File: config.mk
export PLATFORM = ihp-sg13g2
export DESIGN_NAME = mandel_iter_engine
export DESIGN_NICKNAME = d
export VERILOG_FILES = /design/src/rtl/mandel_pkg.sv /design/src/rtl/mandel_step.sv /design/src/rtl/mandel_iter_engine.sv
export SDC_FILE = /design/constraint.sdc
export NUM_CORES = 2
export LEC_CHECK = 0
export BUFFER_PORTS_ARGS = -buffer_cell sg13g2_buf_2
export CAP_MARGIN = 20
export CORE_AREA = 20 20 451 561
export DETAILED_ROUTE_END_ITERATION = 10
export DIE_AREA = 0 0 471 581
export PLACE_DENSITY = 0.71
export SETUP_SLACK_MARGIN = 0.4
export SLEW_MARGIN = 40
export SYNTH_ARGS = -nofsm -noshare
export SYNTH_HDL_FRONTEND = slang
export SYNTH_SLANG_ARGS = --single-unit
File: constraint.sdc
create_clock -name aclk -period 5.3 [get_ports aclk]
set_clock_uncertainty 0.15 [all_clocks]
set_input_delay 1.06 -clock aclk [delete_from_list [all_inputs] [get_ports aclk]]
set_output_delay 1.06 -clock aclk [all_outputs]
set_load 0.02 [all_outputs]
File: src/rtl/mandel_pkg.sv
// rtl/mandel_pkg.sv - shared state type, escape threshold and colour map for the Mandelbrot engine
package mandel_pkg;

    typedef enum logic [1:0] {
        S_IDLE = 2'd0,
        S_INIT = 2'd1,
        S_ITER = 2'd2,
        S_OUT  = 2'd3
    } state_t;

    // |z|^2 escape bound: 4.0 expressed with 2*frac_bits fraction bits
    function automatic logic [63:0] esc_threshold(input int frac_bits);
        return 64'd4 << (2 * frac_bits);
    endfunction

    function automatic logic [23:0] color_map(input logic [7:0] n, input logic escaped);
        logic [7:0] r;
        logic [7:0] g;
        r = n * n;
        g = r * n;
        return escaped ? {r, g, n} : 24'd0;
    endfunction

endpackage

File: src/rtl/mandel_step.sv
// rtl/mandel_step.sv - one combinational z <- z^2 + c step with escape compare
module mandel_step
    import mandel_pkg::*;
#(
    parameter int DATA_W    = 18,
    parameter int FRAC_BITS = 12
) (
    input  logic signed [DATA_W-1:0] zr,
    input  logic signed [DATA_W-1:0] zi,
    input  logic signed [DATA_W-1:0] cr,
    input  logic signed [DATA_W-1:0] ci,
    output logic signed [DATA_W-1:0] zr_next,
    output logic signed [DATA_W-1:0] zi_next,
    output logic                     escape
);

    localparam int MW = 2 * DATA_W + 1;
    localparam logic signed [MW-1:0] THRESH = MW'(esc_threshold(FRAC_BITS));

    logic signed [MW-1:0] zr_w;
    logic signed [MW-1:0] zi_w;
    logic signed [MW-1:0] zr_sq;
    logic signed [MW-1:0] zi_sq;
    logic signed [MW-1:0] zr_zi;

    // One guard bit above the full product width keeps 2*zr*zi and the sum exact
    always_comb begin
        zr_w    = MW'(zr);
        zi_w    = MW'(zi);
        zr_sq   = zr_w * zr_w;
        zi_sq   = zi_w * zi_w;
        zr_zi   = zr_w * zi_w;
        escape  = (zr_sq + zi_sq) > THRESH;
        zr_next = DATA_W'((zr_sq - zi_sq) >>> FRAC_BITS) + cr;
        zi_next = DATA_W'((zr_zi <<< 1) >>> FRAC_BITS) + ci;
    end

endmodule

File: src/rtl/mandel_iter_engine.sv
// rtl/mandel_iter_engine.sv - frame-scanning Mandelbrot iteration engine with pixel stream output
module mandel_iter_engine
    import mandel_pkg::*;
#(
    parameter int X_SIZE    = 640,
    parameter int Y_SIZE    = 480,
    parameter int DATA_W    = 18,
    parameter int FRAC_BITS = 12,
    parameter int ITER_W    = 8
) (
    input  logic                     aclk,
    input  logic                     areset,
    input  logic signed [DATA_W-1:0] cfg_x0,
    input  logic signed [DATA_W-1:0] cfg_y0,
    input  logic signed [DATA_W-1:0] cfg_dx,
    input  logic signed [DATA_W-1:0] cfg_dy,
    input  logic [ITER_W-1:0]        cfg_max_iter,
    input  logic                     enable,
    output logic [23:0]              pix_rgb,
    output logic [ITER_W-1:0]        pix_iter,
    output logic                     pix_escaped,
    output logic                     pix_sof,
    output logic                     pix_eol,
    output logic                     pix_valid,
    input  logic                     pix_ready,
    output logic                     frame_done
);

    if (DATA_W - FRAC_BITS < 4) begin : g_bad_format
        $error("mandel_iter_engine: DATA_W-FRAC_BITS must be at least 4");
    end

    localparam int XW = (X_SIZE > 1) ? $clog2(X_SIZE) : 1;
    localparam int YW = (Y_SIZE > 1) ? $clog2(Y_SIZE) : 1;

    state_t state_q, state_d;
    logic [XW-1:0] x_q, x_d;
    logic [YW-1:0] y_q, y_d;
    logic signed [DATA_W-1:0] x0_q, x0_d, y0_q, y0_d;
    logic signed [DATA_W-1:0] dx_q, dx_d, dy_q, dy_d;
    logic signed [DATA_W-1:0] cr_q, cr_d, ci_q, ci_d;
    logic signed [DATA_W-1:0] zr_q, zr_d, zi_q, zi_d;
    logic [ITER_W-1:0] lim_q, lim_d, n_q, n_d;
    logic esc_q, esc_d;
    logic frame_done_q, frame_done_d;

    logic signed [DATA_W-1:0] zr_nx, zi_nx;
    logic step_esc;
    logic last_x, last_y;

    mandel_step #(
        .DATA_W   (DATA_W),
        .FRAC_BITS(FRAC_BITS)
    ) u_step (
        .zr     (zr_q),
        .zi     (zi_q),
        .cr     (cr_q),
        .ci     (ci_q),
        .zr_next(zr_nx),
        .zi_next(zi_nx),
        .escape (step_esc)
    );

    assign last_x = (x_q == XW'(X_SIZE - 1));
    assign last_y = (y_q == YW'(Y_SIZE - 1));

    always_comb begin
        state_d      = state_q;
        x_d          = x_q;
        y_d          = y_q;
        x0_d         = x0_q;
        y0_d         = y0_q;
        dx_d         = dx_q;
        dy_d         = dy_q;
        cr_d         = cr_q;
        ci_d         = ci_q;
        zr_d         = zr_q;
        zi_d         = zi_q;
        lim_d        = lim_q;
        n_d          = n_q;
        esc_d        = esc_q;
        frame_done_d = 1'b0;
        case (state_q)
            S_IDLE: begin
                // Frame configuration is captured once here and held until the frame ends
                if (enable) begin
                    state_d = S_INIT;
                    x0_d    = cfg_x0;
                    y0_d    = cfg_y0;
                    dx_d    = cfg_dx;
                    dy_d    = cfg_dy;
                    lim_d   = (cfg_max_iter == '0) ? ITER_W'(1) : cfg_max_iter;
                    cr_d    = cfg_x0;
                    ci_d    = cfg_y0;
                    x_d     = '0;
                    y_d     = '0;
                end
            end
            S_INIT: begin
                zr_d    = '0;
                zi_d    = '0;
                n_d     = '0;
                esc_d   = 1'b0;
                state_d = S_ITER;
            end
            S_ITER: begin
                if (step_esc) begin
                    esc_d   = 1'b1;
                    state_d = S_OUT;
                end else if (n_q == lim_q) begin
                    state_d = S_OUT;
                end else begin
                    zr_d = zr_nx;
                    zi_d = zi_nx;
                    n_d  = n_q + ITER_W'(1);
                end
            end
            S_OUT: begin
                // c for the next pixel is stepped here so INIT only has to clear z
                if (pix_ready) begin
                    state_d = S_INIT;
                    if (last_x) begin
                        x_d  = '0;
                        cr_d = x0_q;
                        if (last_y) begin
                            y_d          = '0;
                            ci_d         = y0_q;
                            frame_done_d = 1'b1;
                            state_d      = S_IDLE;
                        end else begin
                            y_d  = y_q + YW'(1);
                            ci_d = ci_q + dy_q;
                        end
                    end else begin
                        x_d  = x_q + XW'(1);
                        cr_d = cr_q + dx_q;
                    end
                end
            end
            default: state_d = S_IDLE;
        endcase
    end

    always_ff @(posedge aclk) begin
        if (areset) begin
            state_q      <= S_IDLE;
            x_q          <= '0;
            y_q          <= '0;
            x0_q         <= '0;
            y0_q         <= '0;
            dx_q         <= '0;
            dy_q         <= '0;
            cr_q         <= '0;
            ci_q         <= '0;
            zr_q         <= '0;
            zi_q         <= '0;
            lim_q        <= '0;
            n_q          <= '0;
            esc_q        <= 1'b0;
            frame_done_q <= 1'b0;
        end else begin
            state_q      <= state_d;
            x_q          <= x_d;
            y_q          <= y_d;
            x0_q         <= x0_d;
            y0_q         <= y0_d;
            dx_q         <= dx_d;
            dy_q         <= dy_d;
            cr_q         <= cr_d;
            ci_q         <= ci_d;
            zr_q         <= zr_d;
            zi_q         <= zi_d;
            lim_q        <= lim_d;
            n_q          <= n_d;
            esc_q        <= esc_d;
            frame_done_q <= frame_done_d;
        end
    end

    assign pix_valid   = (state_q == S_OUT);
    assign pix_iter    = n_q;
    assign pix_escaped = esc_q;
    assign pix_rgb     = color_map(8'(n_q), esc_q);
    assign pix_sof     = pix_valid && (x_q == '0) && (y_q == '0);
    assign pix_eol     = pix_valid && last_x;
    assign frame_done  = frame_done_q;

endmodule

### Word-level counts from Yosys, hierarchy flattened

Index checks and enable logic that the tools add are counted.
Widths: inputs -> output; s select.

* bits in registers: 183
* bits in latches: 0
* bits in writable memories: 0
* bits in read-only memories: 0
* bits of input ports: 84
* output and inout bits: 37
* word-level logic and storage cells: 101
* memories kept: 0

* add/subtract/negate cells: 9
* multipliers: 5
* div/mod/pow operators: 0
* magnitude comparators: 1
* equal/unequal tests: 13
* shift-type cells: 0
* multiplexer cells: 39
* bitwise logic cells: 3
* reduce and logical (&&, ||, !) cells: 16

Operators by type and width (number)
* $mux 18: 11
* $pmux 18 s2: 4
* $add 18x18->18: 4
* $mul 18x18->36: 2
* $add 36x36->37: 1
* $gt 37x28->1 const B: 1
* $mux 9: 4
* $mux 10: 3
* $sub 30x30->30: 1
* $mul 18x18->29: 1
* $mux 24: 1
* $mux 8: 3
* $pmux 10 s2: 1
* $pmux 9 s2: 1
* $mul 8x8->8: 2
* $pmux 8 s2: 1
* $add 10x1->10 const B: 1
* $eq 10x10->1 const B: 1
* $logic_not 10->1: 1
* $add 9x1->9 const B: 1
* $eq 9x9->1 const B: 1
* $logic_not 9->1: 1
* $reduce_and 3->1: 3
* $add 8x1->8 const B: 1
* other kinds (18): 35

### Longest topological paths before layout

* depth in word-level cells: 6
* depth in mapped cells: 55
* gate-level depth less buffers: 37

### Cells and area by module

A second synthesis with hierarchy kept.

* cell total of the unflattened synthesis: 10064
* area, all modules: 109135.4 µm²

Modules (own cells, without submodules)
* mandel_step: times used 1, cells an instance 8596, area an instance 88575.3 µm², seq. area each 0.0 µm²
* mandel_iter_engine: times used 1, cells an instance 1468, area an instance 20560.1 µm², seq. area each 8965.0 µm²

### Worst setup path after synthesis

Ideal clock, no wire load.

* kind: register to register
* start point: reg zi_q[7]
* end point: reg zr_q[5]
* library setup time: 0.122 ns
* data arrival time: 5.387 ns
* required time: 5.028 ns
* path slack: -0.360 ns
* stages on the path, launching flop included: 54
* path buffers: 17
* clock period less this slack: 5.660 ns
* cells stage by stage: dfrbpq_1 -> buf_16 -> buf_16 -> buf_16 -> a21oi_1 -> o21ai_1 -> a221oi_1 -> xnor2_1 -> xnor2_1 -> buf_4 -> a21o_1 -> and4_1 -> buf_4 -> or2_1 -> buf_4 -> xnor2_1 -> buf_4 -> a21o_1 -> [18 not listed] -> nand3_1 -> buf_2 -> or3_1 -> o21ai_1 -> xnor2_1 -> nand4_1 -> nor4_2 -> nand4_1 -> buf_4 -> a21o_1 -> buf_8 -> and2_1 -> buf_4 -> buf_16 -> buf_8 -> nor3_2 -> a21oi_1 -> nor2_1

* word-level cells in the longest chain between the ends: 6
* elaborated cells on any way between the ends: 10
* those cells by class: add/sub: 3; mul: 1; order compare: 1; eq/ne: 1; mux: 3; reduce/logical: 1

RTL lines
* from (decl): line mandel_iter_engine.sv:42 `logic signed [DATA_W-1:0] zr_q, zr_d, zi_q, zi_d;`
* from (signal assigned): line mandel_iter_engine.sv:172 `zi_q <= zi_d;`
* $mul 18x18->36 (*): line mandel_step.sv:31 `zi_sq = zi_w * zi_w;`
* $sub 30x30->30: line mandel_step.sv:34 `zr_next = DATA_W'((zr_sq - zi_sq) >>> FRAC_BITS) + cr;`
* $add 18x18->18: line mandel_step.sv:34
* $mux 18: line mandel_iter_engine.sv:110 `end else if (n_q == lim_q) begin`
* $mux 18: line mandel_iter_engine.sv:107 `if (step_esc) begin`
* $pmux 18 s2: line mandel_iter_engine.sv:83 `case (state_q)`
* to (signal assigned): line mandel_iter_engine.sv:171 `zr_q <= zr_d;`
* to (decl): line mandel_iter_engine.sv:42

Every way passes the cells marked *; elsewhere a longest branch is shown, timed or not. The select of a mux whose other input is x is not followed.
A chain may end at the register's enable or synchronous reset.

### Final worst setup path

* start point: reg zr_q[1]
* end point: reg zr_q[17]

* word-level cells in the longest chain between the ends: 6
* elaborated cells on any way between the ends: 10
* those cells by class: add/sub: 3; mul: 1; order compare: 1; eq/ne: 1; mux: 3; reduce/logical: 1

RTL lines
* $mul 18x18->36 (*): line mandel_step.sv:30 `zr_sq = zr_w * zr_w;`
* $sub 30x30->30: line mandel_step.sv:34
* $add 18x18->18: line mandel_step.sv:34
* $mux 18: line mandel_iter_engine.sv:110
* $mux 18: line mandel_iter_engine.sv:107
* $pmux 18 s2: line mandel_iter_engine.sv:83

Marked as above.

==> impl_results.html <==
<table>
<tr><th>Metric</th><th>Value</th></tr>
<tr><th colspan="2">Outcome</th></tr>
<tr><td>Status</td><td>complete, but fails checks</td></tr>
<tr><td>Violations in the final reports</td><td>max-fanout violations, negative setup slack</td></tr>
<tr><th colspan="2">Final layout</th></tr>
<tr><td>Area growth from synthesis to layout</td><td>19.81%</td></tr>
<tr><td>Final core utilization</td><td>58.55%</td></tr>
<tr><td>Antenna diode instance count</td><td>0</td></tr>
<tr><td>Fraction of layout instances using a drive strength above 1</td><td>8.653%</td></tr>
<tr><td>Final non-filler cell total</td><td>13180</td></tr>
<tr><td>Post-route standard cell area excluding fillers</td><td>135300 µm²</td></tr>
<tr><td>Nets@finish</td><td>13250</td></tr>
<tr><th colspan="2">Detailed routing</th></tr>
<tr><td>Count of vias placed by the detailed router</td><td>80190</td></tr>
<tr><td>Mean number of vias per cell</td><td>6.086</td></tr>
<tr><td>Post-detailed-route count of antenna-violating nets</td><td>0</td></tr>
<tr><td>DRC violations left</td><td>0</td></tr>
<tr><td>Metal3 routed wirelength</td><td>118700 µm</td></tr>
<tr><td>Routed length on Metal4</td><td>41470 µm</td></tr>
<tr><td>Metal2 routed wirelength after detailed routing</td><td>150700 µm</td></tr>
<tr><td>Total length of routed wires</td><td>311600 µm</td></tr>
<tr><td>Iter 0 DRT Violations</td><td>6876</td></tr>
<tr><td>Wire per inst</td><td>23.65 µm</td></tr>
<tr><td>Initial DRT Pass Iterations</td><td>5</td></tr>
<tr><th colspan="2">Timing</th></tr>
<tr><td>Final count of hold timing violations</td><td>0</td></tr>
<tr><td>Pins over their fanout limit</td><td>1</td></tr>
<tr><td>Slew @ Worst Pin</td><td>0.6831 ns</td></tr>
<tr><td>Ratio of final minimum period to clock period</td><td>121.3%</td></tr>
<tr><td>Unrepaired setup endpoints after global routing</td><td>yes</td></tr>
<tr><td>Smallest setup slack after layout</td><td>-1.128 ns</td></tr>
<tr><td>Setup-violating endpoint count in the final report</td><td>47</td></tr>
<tr><td>FMAX</td><td>155.6 MHz</td></tr>
<tr><td>Max-slew violations</td><td>0</td></tr>
<tr><td>Post-layout min period</td><td>6.428 ns</td></tr>
<tr><td>Slew HR</td><td>72.76%</td></tr>
<tr><td>Hold Worst Slack</td><td>0.1499 ns</td></tr>
<tr><th colspan="2">Worst hold path</th></tr>
<tr><td>Worst hold path type</td><td>reg -&gt; reg</td></tr>
<tr><th colspan="2">Global route</th></tr>
<tr><td>Initial antenna violation count</td><td>1</td></tr>
<tr><td>First-pass GRT wire length</td><td>474300 µm</td></tr>
<tr><td>Global-route usage over all layers</td><td>14.04%</td></tr>
<tr><td>Overall overflow remaining after global route</td><td>0</td></tr>
<tr><td>Via count of the first global-routing pass</td><td>71730</td></tr>
<tr><td>Pin count of the biggest net entering global routing</td><td>17</td></tr>
<tr><th colspan="2">Synthesis</th></tr>
<tr><td>Mapped Cells</td><td>10260</td></tr>
<tr><td>Sequential share of the synthesized area</td><td>7.938%</td></tr>
<tr><td>Most frequently used flop master after synthesis</td><td>sg13g2_dfrbpq_1</td></tr>
<tr><td>Yosys warns</td><td>1</td></tr>
<tr><td>Synthesized area</td><td>112900 µm²</td></tr>
<tr><td>Synthesis-stage register bit count</td><td>183</td></tr>
<tr><td>Most repeated cell in the gate-level netlist after synthesis</td><td>sg13g2_nand2_1</td></tr>
<tr><td>Synth area leaders</td><td>sg13g2_xnor2_1, sg13g2_nand2_1, sg13g2_o21ai_1</td></tr>
<tr><td>Mean Syn Cell Area</td><td>11.01 µm²</td></tr>
<tr><td>Count of different cell masters after synthesis</td><td>46</td></tr>
<tr><td>Synth area leader</td><td>sg13g2_xnor2_1</td></tr>
<tr><td>Area share of the leading cell type in the synthesized netlist</td><td>16.57%</td></tr>
<tr><td>Post-synth top cells</td><td>sg13g2_nand2_1, sg13g2_xnor2_1, sg13g2_o21ai_1</td></tr>
<tr><th colspan="2">Worst setup path</th></tr>
<tr><td>Cell family with the largest share of critical-path delay</td><td>buffers and inverters</td></tr>
<tr><td>R2r startpoint</td><td>zr_q[1]$_SDFFE_PP0P_</td></tr>
<tr><td>Largest fanout on the critical path</td><td>8</td></tr>
<tr><td>Worst reg-to-reg setup slack</td><td>-1.13 ns</td></tr>
<tr><td>Data required time at the worst endpoint</td><td>5.32 ns</td></tr>
<tr><td>Cell depth of the worst setup path</td><td>57</td></tr>
<tr><td>Cells on worst reg2reg path</td><td>57</td></tr>
<tr><td>Critical Path Start</td><td>zr_q[1]$_SDFFE_PP0P_</td></tr>
<tr><td>Reg-to-reg critical path endpoint</td><td>zr_q[17]$_SDFFE_PP0P_</td></tr>
<tr><td>Kind of end point of the critical path</td><td>flip-flop</td></tr>
<tr><td>Critical path buffers and inverters</td><td>30</td></tr>
<tr><td>Slowest stage cell on the critical path</td><td>sg13g2_dfrbpq_2</td></tr>
<tr><td>Critical path data arrival time</td><td>6.45 ns</td></tr>
<tr><td>Crit path largest cell delay</td><td>0.24 ns</td></tr>
<tr><td>Worst Path Class, Setup</td><td>reg -&gt; reg</td></tr>
<tr><td>Sort of element at the start of the critical path</td><td>flip-flop</td></tr>
<tr><td>Crit path capture</td><td>zr_q[17]$_SDFFE_PP0P_</td></tr>
<tr><td>Most repeated library cell on the critical path</td><td>sg13g2_buf_1</td></tr>
<tr><th colspan="2">Place</th></tr>
<tr><td>GP Congestion</td><td>0.5638</td></tr>
<tr><td>Cell area reported after detailed placement</td><td>128700 µm²</td></tr>
<tr><td>Cell count after placement</td><td>12810</td></tr>
<tr><td>IO buf count</td><td>119</td></tr>
<tr><td>DPL Wire Length</td><td>261000 µm</td></tr>
<tr><th colspan="2">Clock network</th></tr>
<tr><td>Number of H-tree branching levels</td><td>5</td></tr>
<tr><td>Number of buffers created by CTS</td><td>49</td></tr>
<tr><td>Clock insertion delay at the later pin of the skew report</td><td>0.31 ns</td></tr>
<tr><td>Hold Buf Count CTS</td><td>0</td></tr>
<tr><td>CTS sink cnt</td><td>183</td></tr>
<tr><td>Clock tree from TritonCTS</td><td>done</td></tr>
<tr><td>Clock transition at the register clock pins on the worst setup and hold paths after CTS</td><td>0.02 ns</td></tr>
<tr><td>Maximum clock path buffer count</td><td>3</td></tr>
<tr><td>Root Driver</td><td>sg13g2_buf_16</td></tr>
<tr><th colspan="2">Floorplanning</th></tr>
<tr><td>Core Region</td><td>231100 µm²</td></tr>
<tr><td>Die width</td><td>471 µm</td></tr>
<tr><td>Num rows</td><td>142</td></tr>
<tr><td>Die outline area</td><td>273700 µm²</td></tr>
<tr><td>Initial standard-cell utilization of the core</td><td>48.87%</td></tr>
<tr><td>Boundary Pins</td><td>121</td></tr>
<tr><td>Die Y-Extent</td><td>581 µm</td></tr>
<tr><td>Tap cell instance count</td><td>0</td></tr>
<tr><th colspan="2">Pwr</th></tr>
<tr><td>Net switching fraction of the power</td><td>28.07%</td></tr>
<tr><td>IR drop worst, VDD</td><td>0.002320 V</td></tr>
<tr><td>PnR Total Power</td><td>5759 µW</td></tr>
<tr><td>Leak pwr</td><td>6.712 µW</td></tr>
<tr><td>Comb power frac</td><td>30.0%</td></tr>
<tr><td>Internal cell power</td><td>4136 µW</td></tr>
<tr><td>Clock network fraction of total power</td><td>33.4%</td></tr>
<tr><td>Part of the total power dissipated in sequential elements</td><td>36.6%</td></tr>
<tr><td>Sw Pwr</td><td>1617 µW</td></tr>
<tr><td>PwrDens</td><td>42.56 nW/µm²</td></tr>
<tr><th colspan="2">Run</th></tr>
<tr><td>Max-cap violations</td><td>0</td></tr>
</table>
## how the worst min path moves through the flow
| stage | startpoint | end | slack [ns] | cells after the start |
|---|---|---|---|---|
| final | y0_q[4]$_SDFFE_PP0P_ | y0_q[4]$_SDFFE_PP0P_ | 0.15 | 2 |
| after global routing | x0_q[7]$_SDFFE_PP0P_ | x0_q[7]$_SDFFE_PP0P_ | 0.17 | 2 |
| after CTS | y0_q[5]$_SDFFE_PP0P_ | y0_q[5]$_SDFFE_PP0P_ | 0.15 | 2 |
| after detailed placement | y0_q[5]$_SDFFE_PP0P_ | y0_q[5]$_SDFFE_PP0P_ | 0.14 | 2 |
| after global placement | x0_q[12]$_SDFFE_PP0P_ | x0_q[12]$_SDFFE_PP0P_ | 0.14 | 2 |
| after floorplan | x0_q[17]$_SDFFE_PP0P_ | x0_q[17]$_SDFFE_PP0P_ | 0.13 | 2 |
## power by group through the flow
stage	clock network (µW)	registers [µW]	logic [µW]
final	1920	2110	1730
after global routing	1990	2130	1880
after CTS	1930	2110	1630
after detailed placement	0	2120	1410
after global placement	0	2110	1370
after floorplan	0	2050	1090
## layout by cell type (no fill, tap or decap), types with 45 or more instances in the layout
master / count
sg13g2_tiehi: 183
sg13g2_dfrbpq_1: 159
sg13g2_a21oi_1: 733
sg13g2_nor3_1: 164
sg13g2_nor2_1: 897
sg13g2_nor3_2: 49
sg13g2_buf_16: 62
sg13g2_nand3_1: 183
sg13g2_xnor2_1: 1289
sg13g2_nand4_1: 128
sg13g2_or2_1: 184
sg13g2_o21ai_1: 1017
sg13g2_buf_2: 531
sg13g2_buf_1: 3253
sg13g2_and2_1: 299
sg13g2_mux2_1: 124
sg13g2_nand2_1: 1443
sg13g2_and3_1: 45
sg13g2_buf_8: 137
sg13g2_nand2_2: 75
sg13g2_xor2_1: 527
sg13g2_nand2b_1: 212
sg13g2_nor2b_1: 151
sg13g2_a22oi_1: 232
sg13g2_a21oi_2: 73
sg13g2_a21o_1: 261
sg13g2_inv_1: 285
sg13g2_a221oi_1: 109
sg13g2_buf_4: 82
## worst min-delay path, delay by kind of cell (launching register included)
| family | cells | cell delay [ns] |
|---|---|---|
| DFF | 1 | 0.17 |
| AOI/OAI and AO/OA | 1 | 0.05 |
| and+or+nand+nor | 1 | 0.04 |
## timing repair
item	CTS	global route
pin swaps	282	233
gates resized for setup	248	135
setup buffers	203	108
setup endpoints to repair	48	52
## registers in the layout, indices dropped and copies added (netlist names)
register and flops:
ci_q 18, cr_q 18, dx_q 18, dy_q 18
x0_q 18, y0_q 18, zi_q 18, zr_q 18
x_q 10, y_q 9, lim_q 8, pix_iter 8
state_q 2, frame_done 1, pix_escaped 1
## metal layers
metal | share of wire, % | vias up | global-route usage, %
Metal1 | - | 39240 | -
Metal2 | 48 | 35680 | 36.34
Metal3 | 38 | 5165 | 19.24
Metal4 | 13 | 101 | 2.530
Metal5 | 0.25 | - | 0.02095
## through the flow
step / worst slack (ns) / TNS (ns)
6_report: -1.128 / -47.42
5_1_grt: -1.511 / -65.33
4_1_cts: -0.7504 / -30.99
3_5_place_dp: -1.213 / -51.03
3_3_place_gp: -0.9064 / -37.74
2_1_floorplan: -0.2258 / -7.424
## area by class of cell
cell class / count / area (µm²)
clock buffer: 50 / 2230
clock inverter: 9 / 48.99
fill: 13330 / 95790
inverter: 289 / 1604
multi-input combinational: 8445 / 87660
sequential: 183 / 9009
tie: 184 / 1335
timing repair buffer: 4015 / 33430
## cells by family after synthesis
family / share of synthesized area, %
simple gates: 30.15
compound gates: 21.39
xor+xnor: 23.34
buf+inv: 15.10
flops: 7.938
mux: 2.077
other cells: 0.01285
Note: power is estimated with default switching activity, not from simulation.
